[src/rtl/cnn_loader_pkg.sv]
// Shared types, address defaults and the pixel-address helper for the layer1 pixel loader.
// Optional checksum feature in the loader is controlled by CNN_LOADER_CKSUM_EN.
package cnn_loader_pkg;

   typedef enum logic [1:0] {
      IDLE,
      COLLECT,
      DONE
   } loader_state_t;

   localparam logic [15:0] DEF_PIX_BASE  = 16'hc000;
   localparam logic [31:0] DEF_CTRL_ADDR = 32'hc001_0000;

   // Same {row,col} layout layer1 uses when it reads the pixel store.
   function automatic logic [15:0] pix_addr(input logic [10:0] row, input logic [4:0] col);
      return {row, col};
   endfunction

endpackage

[src/rtl/cnn_pixel_loader_if.sv]
// Bus write-beat bundle feeding the pixel loader (address/data with separate valids, no ready).
interface cnn_pixel_loader_if;

   logic [31:0] awaddr;
   logic        awvalid;
   logic [31:0] wdata;
   logic        wvalid;

   modport master (output awaddr, awvalid, wdata, wvalid);
   modport slave  (input  awaddr, awvalid, wdata, wvalid);

endinterface

[src/rtl/pixel_pack_shift.sv]
// Three 16-bit channel registers filled slot by slot; word_o already includes the sample
// being loaded this cycle so the packed pixel can be registered on the third beat.
module pixel_pack_shift
   import cnn_loader_pkg::*;
(
   input  logic        clk,
   input  logic        rst,
   input  logic        load_i,
   input  logic [1:0]  slot_i,
   input  logic [15:0] sample_i,
   output logic [47:0] word_o
);

   logic [2:0][15:0] ch_q;
   logic [2:0][15:0] ch_d;

   always_comb begin
      // NOTE: default assignment first so no path leaves ch_d unassigned (no latch).
      ch_d = ch_q;
      if (load_i && (slot_i != 2'd3)) begin
         ch_d[slot_i] = sample_i;
      end
   end

   // NOTE: only three words, so resetting them is cheap and keeps simulation X-free;
   // a real RAM-sized store would be left unreset.
   always_ff @(posedge clk or negedge rst) begin
      if (!rst) begin
         ch_q <= '0;
      end else begin
         ch_q <= ch_d;
      end
   end

   assign word_o = ch_d;

endmodule

[src/rtl/cnn_pixel_loader.sv]
// Packs three channel beats per pixel and writes them to the layer1 pixel store; raises
// pixel_store_done once the image is complete. Define CNN_LOADER_CKSUM_EN for the checksum port.
module cnn_pixel_loader
   import cnn_loader_pkg::*;
#(
   parameter int unsigned IMG_W     = 32,
   parameter int unsigned IMG_H     = 32,
   parameter logic [15:0] PIX_BASE  = DEF_PIX_BASE,
   parameter logic [31:0] CTRL_ADDR = DEF_CTRL_ADDR
) (
   input  logic                     clk,
   input  logic                     rst,
   cnn_pixel_loader_if.slave        bus,
   output logic                     write_pixel_signal,
   output logic [15:0]              write_pixel_addr,
   output logic [47:0]              write_pixel_data,
   output logic                     pixel_store_done,
   output logic                     loader_busy,
   output logic                     overflow
`ifdef CNN_LOADER_CKSUM_EN
   ,
   output logic [15:0]              checksum
`endif
);

   localparam logic [4:0]  COL_LAST = 5'(IMG_W - 1);
   localparam logic [10:0] ROW_LAST = 11'(IMG_H - 1);

   loader_state_t state_q;
   logic [1:0]    ch_cnt_q;
   logic [4:0]    col_q;
   logic [10:0]   row_q;
   logic          strobe_q;
   logic [15:0]   addr_q;
   logic [47:0]   data_q;
   logic          done_q;
   logic          ovf_q;
`ifdef CNN_LOADER_CKSUM_EN
   logic [15:0]   cksum_q;
`endif

   logic          accept;
   logic          pix_beat;
   logic          restart;
   logic          load;
   logic [47:0]   word;
   logic          unused_wdata_hi;

   assign accept          = bus.awvalid && bus.wvalid;
   assign pix_beat        = accept && (bus.awaddr[31:16] == PIX_BASE);
   assign restart         = accept && (bus.awaddr == CTRL_ADDR) && bus.wdata[0];
   assign load            = pix_beat && (state_q != DONE);
   assign unused_wdata_hi = ^bus.wdata[31:16];

   pixel_pack_shift u_pack (
      .clk      (clk),
      .rst      (rst),
      .load_i   (load),
      .slot_i   (ch_cnt_q),
      .sample_i (bus.wdata[15:0]),
      .word_o   (word)
   );

   // NOTE: state registers use non-blocking assignments so every update sees pre-edge values.
   always_ff @(posedge clk or negedge rst) begin
      if (!rst) begin
         state_q  <= IDLE;
         ch_cnt_q <= '0;
         col_q    <= '0;
         row_q    <= '0;
         strobe_q <= 1'b0;
         addr_q   <= '0;
         data_q   <= '0;
         done_q   <= 1'b0;
         ovf_q    <= 1'b0;
`ifdef CNN_LOADER_CKSUM_EN
         cksum_q  <= '0;
`endif
      end else if (restart) begin
         state_q  <= IDLE;
         ch_cnt_q <= '0;
         col_q    <= '0;
         row_q    <= '0;
         strobe_q <= 1'b0;
         done_q   <= 1'b0;
         ovf_q    <= 1'b0;
`ifdef CNN_LOADER_CKSUM_EN
         cksum_q  <= '0;
`endif
      end else begin
         strobe_q <= 1'b0;
         // Done lags the final strobe by one cycle; DONE is left only via restart or reset.
         done_q   <= (state_q == DONE);
`ifdef CNN_LOADER_CKSUM_EN
         if (load) cksum_q <= cksum_q + bus.wdata[15:0];
`endif
         case (state_q)
            IDLE: begin
               if (pix_beat) begin
                  state_q  <= COLLECT;
                  ch_cnt_q <= 2'd1;
               end
            end
            COLLECT: begin
               if (pix_beat) begin
                  if (ch_cnt_q == 2'd2) begin
                     ch_cnt_q <= '0;
                     strobe_q <= 1'b1;
                     addr_q   <= pix_addr(row_q, col_q);
                     data_q   <= word;
                     // Counters stay on the last pixel once the image is complete.
                     if (col_q == COL_LAST) begin
                        if (row_q == ROW_LAST) begin
                           state_q <= DONE;
                        end else begin
                           col_q <= '0;
                           row_q <= row_q + 11'd1;
                        end
                     end else begin
                        col_q <= col_q + 5'd1;
                     end
                  end else begin
                     ch_cnt_q <= ch_cnt_q + 2'd1;
                  end
               end
            end
            DONE: begin
               if (pix_beat) ovf_q <= 1'b1;
            end
            default: state_q <= IDLE;
         endcase
      end
   end

   assign write_pixel_signal = strobe_q;
   assign write_pixel_addr   = addr_q;
   assign write_pixel_data   = data_q;
   assign pixel_store_done   = done_q;
   assign loader_busy        = (state_q == COLLECT);
   assign overflow           = ovf_q;
`ifdef CNN_LOADER_CKSUM_EN
   assign checksum           = cksum_q;
`endif

endmodule

[src/flat_wrapper.sv]
// flat-port wrapper written by rule: the top's interface ports become plain ports
module cnn_pixel_loader_flat import cnn_loader_pkg::*;
#(
   parameter int unsigned IMG_W     = 32,
   parameter int unsigned IMG_H     = 32,
   parameter logic [15:0] PIX_BASE  = DEF_PIX_BASE,
   parameter logic [31:0] CTRL_ADDR = DEF_CTRL_ADDR
)
  (clk, rst, write_pixel_signal, write_pixel_addr, write_pixel_data, pixel_store_done, loader_busy, overflow, bus_awaddr, bus_awvalid, bus_wdata, bus_wvalid);
  cnn_pixel_loader_if bus_i ();
  input  logic clk;
  input  logic rst;
  output logic write_pixel_signal;
  output logic [15:0] write_pixel_addr;
  output logic [47:0] write_pixel_data;
  output logic pixel_store_done;
  output logic loader_busy;
  output logic overflow;
  input wire logic [$bits(bus_i.awaddr)-1:0] bus_awaddr;
  input wire logic [$bits(bus_i.awvalid)-1:0] bus_awvalid;
  input wire logic [$bits(bus_i.wdata)-1:0] bus_wdata;
  input wire logic [$bits(bus_i.wvalid)-1:0] bus_wvalid;
  assign bus_i.awaddr = bus_awaddr;
  assign bus_i.awvalid = bus_awvalid;
  assign bus_i.wdata = bus_wdata;
  assign bus_i.wvalid = bus_wvalid;
  cnn_pixel_loader #(.IMG_W(IMG_W), .IMG_H(IMG_H), .PIX_BASE(PIX_BASE), .CTRL_ADDR(CTRL_ADDR)) u_core (.clk(clk), .rst(rst), .bus(bus_i), .write_pixel_signal(write_pixel_signal), .write_pixel_addr(write_pixel_addr), .write_pixel_data(write_pixel_data), .pixel_store_done(pixel_store_done), .loader_busy(loader_busy), .overflow(overflow));
endmodule
[config.mk]
export PLATFORM = ihp-sg13g2
export DESIGN_NAME = cnn_pixel_loader_flat
export DESIGN_NICKNAME = d
export VERILOG_FILES = /design/src/rtl/cnn_loader_pkg.sv /design/src/rtl/cnn_pixel_loader_if.sv /design/src/rtl/pixel_pack_shift.sv /design/src/rtl/cnn_pixel_loader.sv /design/src/flat_wrapper.sv
export SDC_FILE = /design/constraint.sdc
export NUM_CORES = 1
export LEC_CHECK = 0
export ABC_AREA = 1
export BUFFER_PORTS_ARGS = -buffer_cell sg13g2_buf_2
export CAP_MARGIN = 20
export CORE_MARGIN = 18
export CORE_UTILIZATION = 50
export DETAILED_ROUTE_END_ITERATION = 12
export HOLD_SLACK_MARGIN = 0.02
export PLACE_DENSITY = 0.75
export SLEW_MARGIN = 20
export SYNTH_ARGS = -nofsm -noshare
export SYNTH_HDL_FRONTEND = slang
export SYNTH_SLANG_ARGS = --single-unit
[constraint.sdc]
create_clock -name clk -period 1.8 [get_ports clk]
set_input_delay 0.18 -clock clk [delete_from_list [all_inputs] [get_ports clk]]
set_output_delay 0.18 -clock clk [all_outputs]
set_load 0.02 [all_outputs]
==> impl_metrics.py, run 1 <==
metrics = {
    "run_status": {
        "status": "complete, but fails checks",
        "violations": "max-fanout violations",
    },
    "global_routing": {
        "grt-ovfl-total": 0,
        "antenna_found_initial": 0,
        "grt_pass1_vias": 5331,
        "gr-usage-all-layers_pct": 8.65,
        "grt_pass1_wl_mm": 34.7,
        "grt_max_degree": 17,
    },
    "place": {
        "dp_hpwl_mm": 16.6,
        "portBuffers": 119,
        "gp_congestion": 0.590,
    },
    "route": {
        "routed_via_density": 5.58,
        "routedWlPerCell_um": 24.9,
        "ant_nets": 0,
        "dr_total_vias": 4932,
        "wl_metal3_mm": 9.53,
        "drt_wl_total_mm": 22.0,
        "highest_layer": "Metal4",
        "first_pass_iters": 4,
        "route.metal4.wl_um": 370,
        "route.layer.metal2.wl_mm": 12.1,
        "drc_errors": 0,
        "drt_iter0_drc": 268,
    },
    "synth": {
        "yosysTopAreaCellShare_pct": 58.5,
        "synth_most_common_cell": "nand2_1",
        "synth.area.top_cells": "dfrbpq_1, nand2_1, a21oi_2, nor2_2, inv_1",
        "synthesis.nets": 730,
        "yosys_warnings": 1,
        "synth.distinct_cells": 28,
        "synth_seq_area_share_pct": 58.5,
        "synth_common_cells": "nand2_1, dfrbpq_1, inv_1",
        "synth_seq_cells": 135,
        "synthesis.area_mm2": 0.0113,
        "avgSynthCellArea_um2": 17.1,
        "yosysTopAreaCell": "dfrbpq_1",
        "ys.flop_type": "dfrbpq_1",
        "synthCells": 662,
    },
    "setup_path": {
        "r2r_cells": 10,
        "path_max_fanout": 7,
        "critPathRequiredTime_ns": 2.02,
        "critPathKind": "reg2reg",
        "arrival_ns": 1.68,
        "cp-start-kind": "flop",
        "end_kind": "flop",
    },
    "timing": {
        "rsz0062_at_grt": "no",
        "hold_viol": 0,
        "finalCritPeriodShare_pct": 80.7,
        "slew_violations": 0,
        "relSlewSlack_pct": 85.2,
        "fin_crit_ns": 1.45,
        "drv_fanout": 1,
        "worst_pin_slew_ns": 0.371,
        "clock-skew-final_ns": 0.0144,
        "clock.fmax_ghz": 0.689,
        "fin_tns_setup_ns": 0,
        "finalSetupViolCount": 0,
    },
    "floorplan": {
        "dieArea_mm2": 0.0347,
        "initial_core_util_pct": 51.2,
        "row_count": 39,
        "die_h_um": 186,
        "io_pins": 136,
        "fp.coreArea_mm2": 0.0221,
        "taps": 0,
        "die_w_um": 186,
    },
    "cts": {
        "cts_max_path_buffers": 3,
        "clk_latency_ns": 0.37,
        "cts_buffers": 49,
        "cts_resized": 0,
        "cts_tree": "done",
        "htreeDepth": 5,
        "postCtsSetupRepairBufs": 0,
        "path_clk_slew_ns": 0.03,
        "clock-root-buffer": "buf_8",
        "clock-sinks": 135,
    },
    "hold_path": {
        "min_path_cells": 3,
        "hold_class": "in2reg",
    },
    "finish": {
        "n_fill_cell": 1087,
        "area_growth_pct": 25.8,
        "drive_gt1_share_pct": 34.0,
        "nNetsFinal": 947,
        "final_core_util_pct": 64.4,
        "diodes": 0,
    },
    "power_and_ir_drop": {
        "p_per_area_mw_per_mm2": 543,
        "p_total_mw": 7.73,
        "leakage_nw": 601,
        "ir_drop_mv": 9.21,
    },
    "run": {
        "drv_cap": 0,
    },
}
[flip-flops by register name, summed over array words and instances (netlist names)]
register / flops
u_core.ch_cnt_q: 2
u_core.col_q: 5
u_core.overflow: 1
u_core.pixel_store_done: 1
u_core.row_q: 11
u_core.state_q: 2
u_core.u_pack.ch_q: 48
u_core.write_pixel_addr: 16
u_core.write_pixel_data: 48
u_core.write_pixel_signal: 1
[metal layers]
| layer | global-route usage (%) | up-vias |
|---|---|---|
| Metal2 | 21.9 | 2246 |
| Metal1 | - | 2606 |
| Metal4 | 0.0906 | 0 |
| Metal5 | 0 | - |
| Metal3 | 13.5 | 80 |
[report_power, final]
part           switching [mW]  internal (mW)
Clock                    1.08           2.64
Sequential         0.00000340           3.87
Combinational          0.0784         0.0543
[timing repair]
action	in CTS	in global routing
setup endpoints to repair	0	0
hold endpoints to repair	15	1
hold buffers	9	1
[stage by stage]
stage / instance area [um2] / hold WS, ns / setup WS [ns] / cells
global placement: 12500 / 0.278 / 0.245 / 818
detailed placement: 12500 / 0.281 / 0.198 / 818
CTS: 14200 / 0.0211 / 0.344 / 883
finish: 14200 / 0.0446 / 0.348 / 884
global route: 14200 / 0.0251 / 0.202 / 884
floorplan: 11300 / 0.270 / 0.657 / 662
[cells by family after synthesis]
kind of cell	count (synthesis)	share of synthesized area, %
flops	135	58.5
simple gates	336	24.8
buf+inv	105	7.11
mux	4	0.642
compound gates	82	8.94
[cell type report]
class                           instances  area [um2]  area share [%]
Multi-Input combinational cell        422        3890            27.4
Inverter                               80         437            3.08
Clock buffer                           49        1500            10.6
Sequential cell                       135        6610            46.5
Timing Repair Buffer                  191        1740            12.2
Clock inverter                          7        38.1           0.268
[placed cells by master (no fill, tap or decap), types with 2 or more instances in the layout]
cell / Yosys / routed
a21oi_1: 23 / 23
a21oi_2: 48 / 48
and2_1: 3 / 3
buf_1: 6 / 50
buf_16: 0 / 16
buf_2: 8 / 127
buf_4: 1 / 4
buf_8: 10 / 33
dfrbpq_1: 135 / 135
dlygate4sd3_1: 0 / 10
inv_1: 79 / 86
mux2_1: 4 / 4
nand2_1: 173 / 173
nand2_2: 12 / 12
nand2b_1: 6 / 6
nand3_1: 12 / 12
nand4_1: 2 / 2
nor2_1: 55 / 55
nor2_2: 53 / 53
nor2b_1: 2 / 2
nor2b_2: 3 / 3
nor3_1: 6 / 6
nor3_2: 4 / 4
nor4_1: 2 / 2
o21ai_1: 10 / 10
[critical path, cell delays in order (launching register included)]
cell and delay [ns]:
dfrbpq_1 0.21, inv_1 0.07, nor2_2 0.08, inv_1 0.07, nor2_1 0.11, nor2b_2 0.21, buf_1 0.20, nand2_2 0.12
nand2_1 0.10, nand2_1 0.08, a21oi_1 0.08
[worst paths after layout]
check	endpoint	slack (ns)	start
min	u_core.u_pack.ch_q[21]	0.04	bus_wdata[5]
min in group asynchronous	u_core.u_pack.ch_q[2]	0.20	rst
min reg2reg	u_core.write_pixel_data[44]	0.29	u_core.write_pixel_data[44]
max reg2reg	u_core.col_q[1]	0.35	u_core.state_q[0]
max in group asynchronous	u_core.write_pixel_data[43]	1.19	rst
max	u_core.col_q[1]	0.35	u_core.state_q[0]
Note: power is estimated with default switching activity, not from simulation.
==> inputs of run 2 (changes only) <==
PLACE_DENSITY = 0.78   (was 0.75)
clock period = 1.2 ns   (was 1.8 ns; I/O delays follow)
==> run 2 against run 1 <==
The run still ends with max-fanout violations unresolved. Combinational power increased by 73%. Non-clock buffer count increased by 68. Power increased by 51%. Clock skew decreased by 0.0030 ns. Global-route usage increased by 0.80 points. Cell area increased by 8.1%. Critical path depth unchanged.
==> impl_metrics.py, run 2 (synthesis results as in run 1) <==
metrics = {
    "route": {
        "routed_via_density": 5.64,
        "ant_nets": 0,
        "wl_metal3_mm": 9.78,
        "routedWlPerCell_um": 24.9,
        "drt_iter0_drc": 323,
        "drt_wl_total_mm": 23.8,
        "first_pass_iters": 4,
        "drc_errors": 0,
        "dr_total_vias": 5368,
        "route.metal4.wl_um": 956,
        "route.layer.metal2.wl_mm": 13.0,
    },
    "timing": {
        "fin_crit_ns": 1.18,
        "clock.fmax_ghz": 0.845,
        "clock-skew-final_ns": 0.0115,
        "relSlewSlack_pct": 90.4,
        "worst_pin_slew_ns": 0.240,
        "hold_ws_ns": 0.0228,
        "slew_violations": 0,
        "finalCritPeriodShare_pct": 98.7,
        "hold_viol": 0,
        "rsz0062_at_grt": "yes",
        "setup_ws_ns": 0.0161,
        "fin_tns_setup_ns": 0,
        "finalSetupViolCount": 0,
        "drv_fanout": 1,
    },
    "finish": {
        "nNetsFinal": 1015,
        "drive_gt1_share_pct": 38.2,
        "mostFrequentLayoutCell": "nand2_1",
        "n_fill_cell": 953,
        "instances_no_fill": 952,
        "final_core_util_pct": 69.6,
        "area_growth_pct": 35.9,
        "final_cell_mix": "nand2_1, buf_2, dfrbpq_1",
        "fin_area_mm2": 0.0154,
        "diodes": 0,
    },
    "setup_path": {
        "critPathKind": "reg2reg",
        "rrSetupSlack_ns": 0.02,
        "path_cells": "nand3_1 > buf_4 > nor2_2 > nand2_2 > nor2_2 > nor2b_2 > nand2_2 > nand2_2 > nand3_1 > nor2b_1",
        "cp-start-kind": "flop",
        "worst_path_largest_cell_delay_ns": 0.19,
        "cp_top_family": "simple AND/OR/NAND/NOR gates",
        "end_kind": "flop",
        "path_max_fanout": 5,
        "crit_top_cell": "nand2_2",
        "path_buf_inv": 1,
        "arrival_ns": 1.43,
        "slowest_stage": "dfrbpq_2",
        "critPathRequiredTime_ns": 1.44,
    },
    "power_and_ir_drop": {
        "clockPowerShare_pct": 48.1,
        "p_per_area_mw_per_mm2": 758,
        "ir_drop_mv": 6.27,
        "leakage_nw": 567,
        "p_total_mw": 11.6,
        "combinationalPowerShare_pct": 2.0,
        "p_sw_mw": 1.76,
        "p_seq_share_pct": 49.9,
        "p_int_mw": 9.88,
        "swShare_pct": 15.1,
    },
    "cts": {
        "clk_latency_ns": 0.37,
        "cts_max_path_buffers": 3,
        "cts_tree": "done",
        "htreeDepth": 5,
        "clock-root-buffer": "buf_8",
        "cts_buffers": 49,
        "clock-sinks": 135,
        "path_clk_slew_ns": 0.02,
    },
    "global_routing": {
        "grt_pass1_wl_mm": 37.5,
        "gr-usage-all-layers_pct": 9.45,
        "grt_pass1_vias": 5611,
        "grt-ovfl-total": 0,
        "antenna_found_initial": 0,
        "grt_max_degree": 17,
    },
    "floorplan": {
        "row_count": 39,
        "io_pins": 136,
        "fp.coreArea_mm2": 0.0221,
        "taps": 0,
        "die_w_um": 186,
        "dieArea_mm2": 0.0347,
        "initial_core_util_pct": 51.2,
        "die_h_um": 186,
    },
    "place": {
        "pre_cts_slack_ns": -0.138,
        "gp_congestion": 0.629,
        "dp_hpwl_mm": 17.8,
        "place_area_mm2": 0.0134,
        "dp_cells": 867,
        "portBuffers": 119,
    },
    "hold_path": {
        "hold_class": "in2reg",
    },
    "run_status": {
        "violations": "max-fanout violations",
        "status": "complete, but fails checks",
    },
    "run": {
        "drv_cap": 0,
    },
}
==> run 2: cell count changes in the layout (fill, tap and decap cells not counted), sizes merged <==
cell,previous run,this run
buf,230,293
dlygate4sd3,10,15
==> run 2: cell type report <==
class	count	area, um2	area share, %
repair buffers	259	2800	18.2
flip-flops and latches	135	6620	43.1
clock inverters	7	38.1	0.248
inverters	80	445	2.89
clock buffers	49	1500	9.79
multi-input cells	422	3960	25.8
==> run 2: worst min-delay path: stages <==
cell and delay [ns]:
buf_2 0.09, nor2_1 0.06, a21oi_2 0.04
==> run 2: routing by layer <==
metal / vias to the layer above / global-route usage (%) / share of wire, %
Metal5: - / 0 / 0
Metal1: 2753 / - / -
Metal2: 2451 / 24.7 / 55
Metal4: 0 / 0.336 / 4.0
Metal3: 164 / 14.0 / 41
==> run 2: worst paths after layout <==
path,start,end,cells past startpoint
worst max-delay path,u_core.row_q[1],u_core.row_q[10],10
worst min-delay path,bus_wdata[0],u_core.u_pack.ch_q[0],3
worst max register to register,u_core.row_q[1],u_core.row_q[10],10
worst min register to register,u_core.write_pixel_data[15],u_core.write_pixel_data[15],2
max in group asynchronous,rst,u_core.u_pack.ch_q[4],3
min in group asynchronous,rst,u_core.row_q[8],2
==> run 2: power groups by stage <==
stage	Clock [mW]	Combinational (mW)	Sequential [mW]
2_1_floorplan	0	0.0184	5.86
3_3_place_gp	0	0.190	5.86
3_5_place_dp	0	0.199	5.86
4_1_cts	5.63	0.230	5.81
5_1_grt	5.87	0.249	5.81
6_report	5.60	0.230	5.81
==> run 2: what timing repair did <==
action                     CTS  global route
pin swaps                    2            11
setup endpoints to repair   30            75
hold buffers                15             0
hold endpoints to repair    38             0
resized for setup            3            27
gates cloned                 0             0
setup buffers                1            13
==> inputs of run 3 (changes only) <==
CTS_BUF_LIST = sg13g2_buf_4 sg13g2_buf_8   (was not set)
==> run 3 against run 2 <==
The flow finishes with violations (max-fanout violations, negative setup slack). Sequential share of layout area grew 1.3 points. Critical endpoint is now u_core.col_q[1]. Non-clock buffer count shrank 6. Critical path depth grew 1. Sequential cell count is the same.
==> impl_metrics.py, run 3 (synthesis results as in run 1) <==
metrics = {
    "timing": {
        "finalCritPeriodShare_pct": 104,
        "setup_ws_ns": -0.0470,
        "fin_tns_setup_ns": -0.158,
        "worst_pin_slew_ns": 0.241,
        "rsz0062_at_grt": "yes",
        "drv_fanout": 1,
        "finalSetupViolCount": 6,
        "hold_viol": 0,
        "fin_crit_ns": 1.25,
        "slew_violations": 0,
        "relSlewSlack_pct": 90.4,
        "clock.fmax_ghz": 0.802,
        "clock-skew-final_ns": 0.0102,
    },
    "setup_path": {
        "critPathRequiredTime_ns": 1.37,
        "cp-start-kind": "flop",
        "path_max_fanout": 4,
        "rrSetupSlack_ns": -0.05,
        "reg2reg_to": "u_core.col_q[1]",
        "critPathKind": "reg2reg",
        "startpoint": "u_core.row_q[0]",
        "r2r_cells": 11,
        "reg2reg_from": "u_core.row_q[0]",
        "setup.worst_path.end": "u_core.col_q[1]",
        "arrival_ns": 1.42,
        "end_kind": "flop",
    },
    "power_and_ir_drop": {
        "ir_drop_mv": 8.86,
        "p_total_mw": 10.5,
        "leakage_nw": 577,
        "p_per_area_mw_per_mm2": 704,
    },
    "cts": {
        "cts_max_path_buffers": 3,
        "path_clk_slew_ns": 0.03,
        "clock-sinks": 135,
        "htreeDepth": 5,
        "cts_buffers": 49,
        "clk_latency_ns": 0.30,
        "cts_tree": "done",
        "clock-root-buffer": "buf_8",
    },
    "run_status": {
        "status": "complete, but fails checks",
        "violations": "max-fanout violations, negative setup slack",
    },
    "global_routing": {
        "grt_pass1_wl_mm": 36.2,
        "antenna_found_initial": 0,
        "grt-ovfl-total": 0,
        "grt_max_degree": 17,
        "grt_pass1_vias": 5534,
        "gr-usage-all-layers_pct": 9.05,
    },
    "run": {
        "drv_cap": 0,
    },
    "finish": {
        "final_cell_mix": "nand2_1, buf_2, dfrbpq_1",
        "area_growth_pct": 31.8,
        "diodes": 0,
        "nNetsFinal": 1009,
        "mostFrequentLayoutCell": "nand2_1",
        "final_core_util_pct": 67.5,
        "drive_gt1_share_pct": 38.7,
    },
    "route": {
        "route.layer.metal2.wl_mm": 13.0,
        "dr_total_vias": 5263,
        "wl_metal3_mm": 9.67,
        "routed_via_density": 5.56,
        "first_pass_iters": 4,
        "route.metal4.wl_um": 943,
        "drt_wl_total_mm": 23.6,
        "drc_errors": 0,
        "drt_iter0_drc": 343,
        "routedWlPerCell_um": 24.9,
        "ant_nets": 0,
    },
    "floorplan": {
        "initial_core_util_pct": 51.2,
        "taps": 0,
        "fp.coreArea_mm2": 0.0221,
        "dieArea_mm2": 0.0347,
        "die_h_um": 186,
        "io_pins": 136,
        "die_w_um": 186,
        "row_count": 39,
    },
    "hold_path": {
        "hold_class": "in2reg",
        "hold_path.startpoint": "bus_wdata[1]",
    },
    "place": {
        "dp_hpwl_mm": 17.8,
        "gp_congestion": 0.629,
        "portBuffers": 119,
    },
}
[run 3: routing by layer]
layer	up-vias	track usage, %	part of all wire (%)
Metal2	2377	22.8	55
Metal1	2737	-	-
Metal5	-	0	0.030
Metal3	147	13.9	41
Metal4	2	0.505	4.0
[run 3: how the worst min path moves through the flow]
stage / endpoint / cells after the start
finish: u_core.u_pack.ch_q[33] / 3
global route: u_core.u_pack.ch_q[3] / 3
CTS: u_core.u_pack.ch_q[31] / 3
detailed placement: u_core.u_pack.ch_q[21] / 2
global placement: u_core.u_pack.ch_q[27] / 2
floorplan: u_core.ch_cnt_q[0] / 0
[run 3: worst max-delay path, cell delays in order (launching register included)]
cell and delay (ns):
dfrbpq_2 0.19, nand3_1 0.10, buf_4 0.11, nor2_2 0.08
nand2_2 0.09, nor2_2 0.12, buf_1 0.11, nand2_2 0.05
nand2_2 0.06, nand2_2 0.09, nand2_1 0.07, a21oi_1 0.07
[run 3: area by class of cell]
type	instances	area, um2
inverter	80	441
sequential	135	6620
timing repair buffer	253	2660
clock inverter	7	38.1
clock buffer	49	1160
multi-input combinational	422	3980
fill	1004	7180
[run 3: where the power goes]
| group | total (mW) | switching, mW | internal (mW) |
|---|---|---|---|
| Clock | 4.46 | 1.47 | 3.00 |
| Sequential | 5.81 | 0.00000369 | 5.81 |
| Combinational | 0.214 | 0.121 | 0.0930 |
| Total | 10.5 | 1.59 | 8.90 |
[run 3: what timing repair did]
action                                  CTS  global route
pin swaps                                 1            14
endpoints found under the hold margin     0            11
setup buffers                             1            15
endpoints found under the setup margin    5            75
cloned                                    0             0
resized for setup                         1            29
hold buffers                              0             7
[run 3: stage by stage]
stage / instance area (um2) / setup slack, ns / instances / hold WS [ns]
detailed placement: 13400 / -0.138 / 867 / 0.281
CTS: 14600 / 0.00135 / 924 / 0.0207
global placement: 13400 / -0.0554 / 867 / 0.277
global route: 14900 / -0.132 / 946 / 0.0215
finish: 14900 / -0.0470 / 946 / 0.0414
floorplan: 11300 / 0.0574 / 662 / 0.217
